## config.mk

```make
export PLATFORM = asap7
export DESIGN_NAME = fwd_scoreboard
export DESIGN_NICKNAME = d
export VERILOG_FILES = /design/src/rtl/cpu_types_pkg.sv /design/src/rtl/fwd_scoreboard_lookup.sv /design/src/rtl/fwd_scoreboard.sv
export SDC_FILE = /design/constraint.sdc
export NUM_CORES = 1
export LEC_CHECK = 0
export ABC_AREA = 1
export BUFFER_PORTS_ARGS = -buffer_cell BUFx2_ASAP7_75t_R
export CAP_MARGIN = 20
export CORE_MARGIN = 0.5
export CORE_UTILIZATION = 30
export CORNER = BC
export DETAILED_ROUTE_END_ITERATION = 6
export HOLD_SLACK_MARGIN = 8.0
export SLEW_MARGIN = 30
export SYNTH_ARGS = -nofsm -noshare
export SYNTH_HDL_FRONTEND = slang
export SYNTH_HIERARCHICAL = 1
export SYNTH_MINIMUM_KEEP_SIZE = 0
export SYNTH_SLANG_ARGS = --single-unit
```

## constraint.sdc

```tcl
# times in ps, capacitances in fF
create_clock -name CLK -period 370 [get_ports CLK]
set_input_delay 111 -clock CLK [delete_from_list [all_inputs] [get_ports CLK]]
set_output_delay 111 -clock CLK [all_outputs]
set_load 1 [all_outputs]
```

## src/rtl/cpu_types_pkg.sv

```systemverilog
// Shared CPU datapath types: register index and forwarding scoreboard entry.
package cpu_types_pkg;

  typedef logic [4:0] regbits_t;

  typedef struct packed {
    logic     valid;
    logic     wen;
    regbits_t dest;
    logic     load;
  } fwd_entry_t;

  localparam int FWD_ENTRY_W = $bits(fwd_entry_t);

endpackage

```

## src/rtl/fwd_scoreboard_lookup.sv

```systemverilog
// Per-operand bypass lookup: finds the youngest in-flight producer of one source
// register and reports whether its data is not yet forwardable.
module fwd_lookup
  import cpu_types_pkg::*;
#(
  parameter int DEPTH      = 3,
  parameter int LOAD_STAGE = 2,
  parameter int SELW       = 2
) (
  input  logic [DEPTH*FWD_ENTRY_W-1:0] i_entries,
  input  logic [4:0]                   i_src,
  output logic [SELW-1:0]              o_sel,
  output logic                         o_unready
);

  fwd_entry_t w_ent;

  // i_entries holds stages 1..DEPTH (EX excluded); scan oldest first so the
  // youngest match is the last one written.
  always_comb begin
    o_sel     = '0;
    o_unready = 1'b0;
    w_ent     = '0;
    for (int k = DEPTH; k >= 1; k--) begin
      w_ent = fwd_entry_t'(i_entries[(k-1)*FWD_ENTRY_W +: FWD_ENTRY_W]);
      if (w_ent.valid && w_ent.wen && (w_ent.dest != '0) && (w_ent.dest == i_src)) begin
        o_sel     = SELW'(k);
        o_unready = w_ent.load && (k < LOAD_STAGE);
      end
    end
  end

endmodule

```

## src/rtl/fwd_scoreboard.sv

```systemverilog
// Forwarding/hazard unit: shift-register scoreboard of in-flight writes from EX
// through DEPTH stages, per-source bypass selects, bubble insertion, stall counter.
module fwd_scoreboard
  import cpu_types_pkg::*;
#(
  parameter int NSRC       = 2,
  parameter int DEPTH      = 3,
  parameter int LOAD_STAGE = 2,
  parameter int CNTW       = 16
) (
  input  logic                                CLK,
  input  logic                                RST,
  input  logic                                issue_valid,
  input  logic                                issue_wen,
  input  logic [4:0]                          issue_dest,
  input  logic                                issue_load,
  input  logic                                flush,
  input  logic                                freeze,
  input  logic [NSRC*5-1:0]                   src_reg,
  output logic [NSRC*$clog2(DEPTH+1)-1:0]     sel,
  output logic                                hazard,
  output logic [CNTW-1:0]                     stall_cnt
);

  localparam int SELW = $clog2(DEPTH+1);

  fwd_entry_t                   r_sb [DEPTH:0];
  logic [CNTW-1:0]              r_cnt;
  logic [DEPTH*FWD_ENTRY_W-1:0] w_older;
  logic [NSRC-1:0]              w_unready;

  always_comb begin
    w_older = '0;
    for (int k = 1; k <= DEPTH; k++) begin
      w_older[(k-1)*FWD_ENTRY_W +: FWD_ENTRY_W] = r_sb[k];
    end
  end

  for (genvar s = 0; s < NSRC; s++) begin : g_src
    fwd_lookup #(
      .DEPTH      (DEPTH),
      .LOAD_STAGE (LOAD_STAGE),
      .SELW       (SELW)
    ) u_lookup (
      .i_entries (w_older),
      .i_src     (src_reg[s*5 +: 5]),
      .o_sel     (sel[s*SELW +: SELW]),
      .o_unready (w_unready[s])
    );
  end

  assign hazard    = |w_unready;
  assign stall_cnt = r_cnt;

  // On a hazard the EX instruction holds and a bubble enters stage 1 while
  // older producers keep draining toward WB.
  always_ff @(posedge CLK) begin
    if (RST) begin
      for (int k = 0; k <= DEPTH; k++) begin
        r_sb[k] <= '0;
      end
      r_cnt <= '0;
    end else if (!freeze) begin
      if (hazard) begin
        for (int k = DEPTH; k >= 2; k--) begin
          r_sb[k] <= r_sb[k-1];
        end
        r_sb[1] <= '0;
        if (r_cnt != {CNTW{1'b1}}) begin
          r_cnt <= r_cnt + 1'b1;
        end
      end else begin
        for (int k = DEPTH; k >= 1; k--) begin
          r_sb[k] <= r_sb[k-1];
        end
        r_sb[0] <= '{valid: issue_valid & ~flush,
                     wen:   issue_wen,
                     dest:  issue_dest,
                     load:  issue_load};
      end
    end
  end

endmodule

```

==> results.sh, run 1 <==
export IMPL_avgSynthCellArea_um2=0.121
export IMPL_syn_area_um2=49.6
export IMPL_num_io_pins=43
export IMPL_gp_congestion=0.555
export IMPL_max_slew_margin_rel_pct=71.2
export IMPL_yosysWarnings=34
export IMPL_critPathArrivalTime_ps=244
export IMPL_ctsResizeCount=0
export IMPL_reg2reg_slack_ps=97
export IMPL_setup_viol=0
export IMPL_min_period_ps=355
export IMPL_drt_initial_drc_count=24
export IMPL_hold_path_class="flop to flop"
export IMPL_drc=0
export IMPL_port_buffers=42
export IMPL_final_common_cell="INVx1"
export IMPL_dieWidth_um=13.9
export IMPL_drv_slew=0
export IMPL_detail_route_wl_per_cell_um=1.60
export IMPL_cp_end_kind="output port"
export IMPL_grt_pass1_vias=3162
export IMPL_tns_ps=0
export IMPL_worst_slew_pin_slew_ps=92.1
export IMPL_area_delta_synth_final_pct=13.1
export IMPL_crit_required_ps=259
export IMPL_worstSkewPairLatency_ps=45
export IMPL_power_leakage_nw=34.2
export IMPL_p_per_area_mw_per_mm2=6860
export IMPL_crit_type="primary input to output port"
export IMPL_coreArea_um2=162
export IMPL_final_cell_mix="INVx1 (81), NOR2x1 (54), DFFHQNx1 (46)"
export IMPL_postCtsSetupRepairBufs=0
export IMPL_clock_skew_ps=2.94
export IMPL_grt_overflow=0
export IMPL_ctsHoldBuffers=0
export IMPL_synth_nets=433
export IMPL_maxCapViolCount=0
export IMPL_clockBufferDepth=2
export IMPL_num_nets_final=482
export IMPL_start_kind="primary input"
export IMPL_clkSlewWorstSetupHoldPaths_ps=23
export IMPL_vias=3258
export IMPL_finalHoldViolations=0
export IMPL_cp_max_fo=3
export IMPL_die_area_um2=192
export IMPL_ir_drop_uv=2060
export IMPL_ant_nets=0
export IMPL_rows=47
export IMPL_rsz0062_at_grt="false"
export IMPL_diodes=0
export IMPL_grt_pass1_wl_um=1490
export IMPL_finalCritPeriodShare_pct=96.0
export IMPL_grt_max_degree=18
export IMPL_syn_inst=411
export IMPL_cts_max_level=2
export IMPL_viasPerCell=5.87
export IMPL_firstDrtPassIters=4
export IMPL_drive_gt1_share_pct=23.4
export IMPL_status="finished, final reports clean"
export IMPL_drt_total_wl_um=886
export IMPL_cts_root_buf="BUFx4"
export IMPL_cts_made_buffers=5
export IMPL_fmaxAchievable_mhz=2820
export IMPL_start_util_pct=30.5
export IMPL_grtUsageTotal_pct=5.93
export IMPL_die_h_um=13.9
export IMPL_cts_tree="built"
export IMPL_place_hpwl_um=719
export IMPL_cts_sinks=46
export IMPL_hold_ws_ps=40.6
## layer usage
metal	global-route usage, %	wire length [µm]	vias up
M1	-	-	1361
M2	14.1	379	1743
M3	11.6	429	118
M4	1.27	46	36
M5	1.84	30	0
M6	0	0	0
M7	0	0	-
## metrics by stage
step           instances  instance area, µm²  power (mW)  util (%)  worst slack (ps)
6_report             555                56.1       0.384      34.5              14.9
5_1_grt              555                56.1       0.395      34.5              10.1
4_1_cts              555                56.1       0.386      34.5              13.6
3_5_place_dp         547                55.0       0.273      33.9              14.3
3_3_place_gp         547                55.0       0.272      33.9              14.6
2_1_floorplan        411                49.6       0.262         -              49.1
## cell type report
cell class | instances | area [µm²]
clock inverter | 3 | 0.569
sequential | 46 | 13.4
timing repair buffer | 54 | 4.11
tap | 94 | 2.74
fill | 788 | 106
inverter | 86 | 3.88
clock buffer | 5 | 0.510
multi-input combinational | 267 | 30.8
## power by group
part,switching (mW),internal (mW),total (mW)
registers,0.00120,0.192,0.193
logic,0.0421,0.0295,0.0716
clock network,0.0780,0.0413,0.119
## worst paths after layout
kind                    to  depth (start not counted)    startpoint
min           stall_cnt[2]                          1  stall_cnt[2]
max                 hazard                          9    src_reg[4]
min reg2reg   stall_cnt[2]                          1  stall_cnt[2]
max reg2reg  stall_cnt[15]                         15    r_sb[1][3]
## sequential cells by signal, indices dropped and copies added (netlist names)
| register | count |
|---|---|
| r_sb | 30 |
| stall_cnt | 16 |
## critical path, cell delays in order
cell	delay, ps
BUFx2	14
XOR2x1	18
AOI21x1	13
NAND2x1	11
INVx2	8
AND3x1	22
INVx1	13
NAND2x2	16
BUFx2	16
(Power assumes the default switching activity.)
==> run 2, diff against run 1 <==
- CORE_UTILIZATION: 30 -> 35
==> results.sh, run 2 (synthesis results as in run 1) <==
export IMPL_firstDrtPassIters=2
export IMPL_maxCapViolCount=0
export IMPL_crit_type="primary input to output port"
export IMPL_start_kind="primary input"
export IMPL_detail_route_wl_per_cell_um=1.60
export IMPL_place_hpwl_um=700
export IMPL_seq_area_um2=13.4
export IMPL_grt_max_degree=17
export IMPL_tns_ps=0
export IMPL_die_h_um=12.9
export IMPL_clockBufferDepth=2
export IMPL_grt_pass1_vias=3110
export IMPL_cp_num_cells=9
export IMPL_power_leakage_nw=33.8
export IMPL_cp_common_cell="BUFx2"
export IMPL_cts_tree="built"
export IMPL_fin_area_um2=55.2
export IMPL_cts_max_level=2
export IMPL_min_period_ps=358
export IMPL_ant_nets=0
export IMPL_ctsHoldBuffers=0
export IMPL_crit_required_ps=259
export IMPL_num_io_pins=43
export IMPL_cts_made_buffers=5
export IMPL_area_delta_synth_final_pct=11.2
export IMPL_viasPerCell=5.96
export IMPL_clkSlewWorstSetupHoldPaths_ps=21
export IMPL_grt_overflow=0
export IMPL_largest_reg_flops=30
export IMPL_cts_root_buf="BUFx4"
export IMPL_final_cell_mix="INVx1 (81), NOR2x1 (54), DFFHQNx1 (46)"
export IMPL_dieWidth_um=12.9
export IMPL_setup_viol=0
export IMPL_gp_congestion=0.527
export IMPL_port_buffers=42
export IMPL_placed_area_um2=54.4
export IMPL_fmaxAchievable_mhz=2800
export IMPL_vias=3235
export IMPL_hold_ws_ps=40.3
export IMPL_drt_initial_drc_count=20
export IMPL_die_area_um2=166
export IMPL_slowest_delay_ps=21
export IMPL_reg2reg_depth=13
export IMPL_path_cells="BUFx2, XOR2x1, AOI21x1, NAND2x1, INVx2, AND3x1, INVx1, NAND2x2, BUFx2"
export IMPL_final_common_cell="INVx1"
export IMPL_num_nets_final=478
export IMPL_cts_sinks=46
export IMPL_cp_end_kind="output port"
export IMPL_cp_max_fo=5
export IMPL_hold_path_class="flop to flop"
export IMPL_drv_slew=0
export IMPL_p_per_area_mw_per_mm2=6730
export IMPL_worst_slew_pin_slew_ps=93.3
export IMPL_multi_input_area_um2=30.8
export IMPL_ir_drop_uv=1980
export IMPL_ctsResizeCount=0
export IMPL_regMostFlops="r_sb"
export IMPL_grtUsageTotal_pct=6.77
export IMPL_fill_cells=702
export IMPL_clock_skew_ps=3.56
export IMPL_critPathArrivalTime_ps=247
export IMPL_path_delay_family="buffers and inverters"
export IMPL_grt_pass1_wl_um=1440
export IMPL_drt_total_wl_um=871
export IMPL_diodes=0
export IMPL_wl_m3_um=410
export IMPL_status="finished, final reports clean"
export IMPL_worstSkewPairLatency_ps=44
export IMPL_finalHoldViolations=0
export IMPL_start_util_pct=36.1
export IMPL_rsz0062_at_grt="false"
export IMPL_postCtsSetupRepairBufs=0
export IMPL_cp_num_buf_inv=4
export IMPL_drive_gt1_share_pct=22.8
export IMPL_reg2reg_slack_ps=93
export IMPL_max_slew_margin_rel_pct=70.8
export IMPL_drc=0
export IMPL_dr_max_layer_used="M5"
export IMPL_finalCritPeriodShare_pct=96.7
export IMPL_m4_length_um=47
export IMPL_wl_m2_um=383
export IMPL_whs_path_depth=1
export IMPL_rows=43
export IMPL_slowest_stage="XOR2x1"
export IMPL_coreArea_um2=137
[run 2: changes by cell type in the layout (fill, tap and decap cells not counted), sizes merged]
cell	change
CKINVDC	-1
BUF	-4
INV	+1
[run 2: metal layers]
metal	GRT usage, %	vias to the layer above
M1	-	1356
M2	16.4	1740
M3	13.1	105
M4	1.57	34
M5	1.92	0
M6	0	0
M7	0	-
[run 2: area by class of cell]
| class | count | share of cell area [%] |
|---|---|---|
| clock buffers | 5 | 0.925 |
| clock inverters | 3 | 0.449 |
| inverters | 86 | 7.03 |
| multi-input cells | 267 | 55.9 |
| flip-flops and latches | 46 | 24.3 |
| well taps | 86 | 4.55 |
| repair buffers | 50 | 6.82 |
[run 2: final timing paths]
kind | from | end
setup / recovery | src_reg[9] | hazard
hold / removal | stall_cnt[2] | stall_cnt[2]
setup reg to reg | r_sb[1][2] | stall_cnt[15]
hold reg to reg | stall_cnt[2] | stall_cnt[2]
[run 2: report_power, final]
part,switching (mW),internal [mW]
registers,0.00121,0.192
logic,0.0418,0.0285
clock network,0.0694,0.0379
[run 2: stage by stage]
stage,instances,setup WS [ps],util [%],power (mW)
3_3_place_gp,535,13.6,39.6,0.271
4_1_cts,543,13.0,40.2,0.374
2_1_floorplan,411,49.1,-,0.262
5_1_grt,543,7.37,40.2,0.381
3_5_place_dp,535,13.8,39.6,0.272
6_report,543,12.4,40.2,0.371
==> run 3, diff against run 2 <==
- CORE_UTILIZATION: 35 -> 40
- TNS_END_PERCENT: default -> 20
==> results.sh, run 3 (synthesis results as in run 1) <==
export IMPL_status="finished, final reports clean"
export IMPL_drt_total_wl_um=870
export IMPL_sw_frac_of_total_pct=30.3
export IMPL_min_period_ps=358
export IMPL_m4_length_um=55
export IMPL_rows=41
export IMPL_final_common_cell="INVx1"
export IMPL_finalCritPeriodShare_pct=96.7
export IMPL_ctsHoldBuffers=0
export IMPL_power_leakage_nw=33.9
export IMPL_fill_cells=670
export IMPL_p_int_mw=0.259
export IMPL_crit_type="primary input to output port"
export IMPL_die_h_um=12.1
export IMPL_crit_required_ps=259
export IMPL_regMostFlops="r_sb"
export IMPL_grt_pass1_vias=2994
export IMPL_reg2reg_slack_ps=93
export IMPL_port_buffers=42
export IMPL_wl_m2_um=409
export IMPL_worstHoldStart="stall_cnt[11]"
export IMPL_grtUsageTotal_pct=7.43
export IMPL_hold_path_class="flop to flop"
export IMPL_clockPowerShare_pct=28.9
export IMPL_start_kind="primary input"
export IMPL_cp_end_kind="output port"
export IMPL_grt_max_degree=17
export IMPL_finalHoldViolations=0
export IMPL_start_util_pct=40.5
export IMPL_worstSkewPairLatency_ps=44
export IMPL_dieWidth_um=12.1
export IMPL_final_cell_mix="INVx1 (81), NOR2x1 (54), DFFHQNx1 (46)"
export IMPL_gp_congestion=0.540
export IMPL_cts_root_buf="BUFx4"
export IMPL_critPathArrivalTime_ps=247
export IMPL_cts_max_level=2
export IMPL_post_route_util_pct=45.1
export IMPL_drc=0
export IMPL_die_area_um2=147
export IMPL_drt_initial_drc_count=27
export IMPL_reg2reg_depth=13
export IMPL_coreArea_um2=123
export IMPL_setup_viol=0
export IMPL_vias=3253
export IMPL_cts_made_buffers=5
export IMPL_hold_path_end="stall_cnt[11]"
export IMPL_place_hpwl_um=695
export IMPL_rsz0062_at_grt="false"
export IMPL_cts_sinks=46
export IMPL_diodes=0
export IMPL_ant_nets=0
export IMPL_clkSlewWorstSetupHoldPaths_ps=21
export IMPL_num_nets_final=480
export IMPL_wl_m3_um=382
export IMPL_detail_route_wl_per_cell_um=1.61
export IMPL_drive_gt1_share_pct=23.1
export IMPL_clockBufferDepth=2
export IMPL_maxCapViolCount=0
export IMPL_largest_reg_flops=30
export IMPL_postCtsSetupRepairBufs=0
export IMPL_grt_pass1_wl_um=1430
export IMPL_tns_ps=0
export IMPL_viasPerCell=6.01
export IMPL_cts_tree="built"
export IMPL_grt_overflow=0
export IMPL_comb_power_share_pct=19.1
export IMPL_firstDrtPassIters=2
export IMPL_p_per_area_mw_per_mm2=6730
export IMPL_p_switching_mw=0.113
export IMPL_reg2reg_to="stall_cnt[15]"
export IMPL_cp_max_fo=5
export IMPL_num_io_pins=43
export IMPL_worst_slew_pin_slew_ps=92.3
export IMPL_area_delta_synth_final_pct=11.3
export IMPL_r2r_start="r_sb[1][2]"
export IMPL_ir_drop_uv=1920
export IMPL_clock_skew_ps=3.54
export IMPL_fmaxAchievable_mhz=2790
export IMPL_ctsResizeCount=0
export IMPL_power_frac_seq_pct=52.0
export IMPL_whs_path_depth=1
export IMPL_drv_slew=0
export IMPL_max_slew_margin_rel_pct=71.2
==> run 3: how the worst max path moves through the flow <==
stage,startpoint,end,cells after the start
floorplan,src_reg[1],hazard,7
global placement,src_reg[4],hazard,9
detailed placement,src_reg[4],hazard,9
CTS,src_reg[4],hazard,9
global route,src_reg[4],hazard,9
finish,src_reg[4],hazard,9
==> run 3: cell type report <==
cell class              count  area (µm²)  share of cell area, %
multi-input cells         267        30.8                   55.8
flip-flops and latches     46        13.4                   24.3
repair buffers             52        3.94                   7.13
inverters                  86        3.88                   7.02
well taps                  82        2.39                   4.33
clock buffers               5       0.510                  0.924
clock inverters             3       0.248                  0.449
==> run 3: layer usage <==
layer	vias to the layer above	global-route usage (%)	part of all wire, %
M6	0	0	0
M1	1353	-	-
M2	1749	19.8	47
M3	120	13.1	44
M5	0	1.80	2.8
M7	-	0	0
M4	31	1.97	6.3
==> run 3: worst max-delay path, stage by stage <==
cell	delay, ps
BUFx2	17
XOR2x1	20
AOI21x1	13
NAND2x1	11
INVx2	8
AND3x1	20
INVx1	12
NAND2x2	15
BUFx2	16
==> run 3: power groups by stage <==
| stage | registers [mW] | logic [mW] | clock network (mW) |
|---|---|---|---|
| 2_1_floorplan | 0.201 | 0.0612 | 0 |
| 3_3_place_gp | 0.201 | 0.0709 | 0 |
| 3_5_place_dp | 0.201 | 0.0712 | 0 |
| 4_1_cts | 0.193 | 0.0714 | 0.109 |
| 5_1_grt | 0.194 | 0.0750 | 0.114 |
| 6_report | 0.193 | 0.0710 | 0.107 |
==> run 3: through the flow <==
| stage | total power [mW] | area [µm²] | setup WS, ps | instances | hold WS, ps |
|---|---|---|---|---|---|
| after global routing | 0.383 | 55.2 | 5.46 | 541 | 42.6 |
| after global placement | 0.272 | 54.5 | 13.3 | 533 | 39.8 |
| final | 0.372 | 55.2 | 12.1 | 541 | 40.5 |
| after detailed placement | 0.272 | 54.5 | 12.7 | 533 | 39.8 |
| after CTS | 0.374 | 55.2 | 12.0 | 541 | 40.5 |
| after floorplan | 0.262 | 49.6 | 49.1 | 411 | 38.1 |
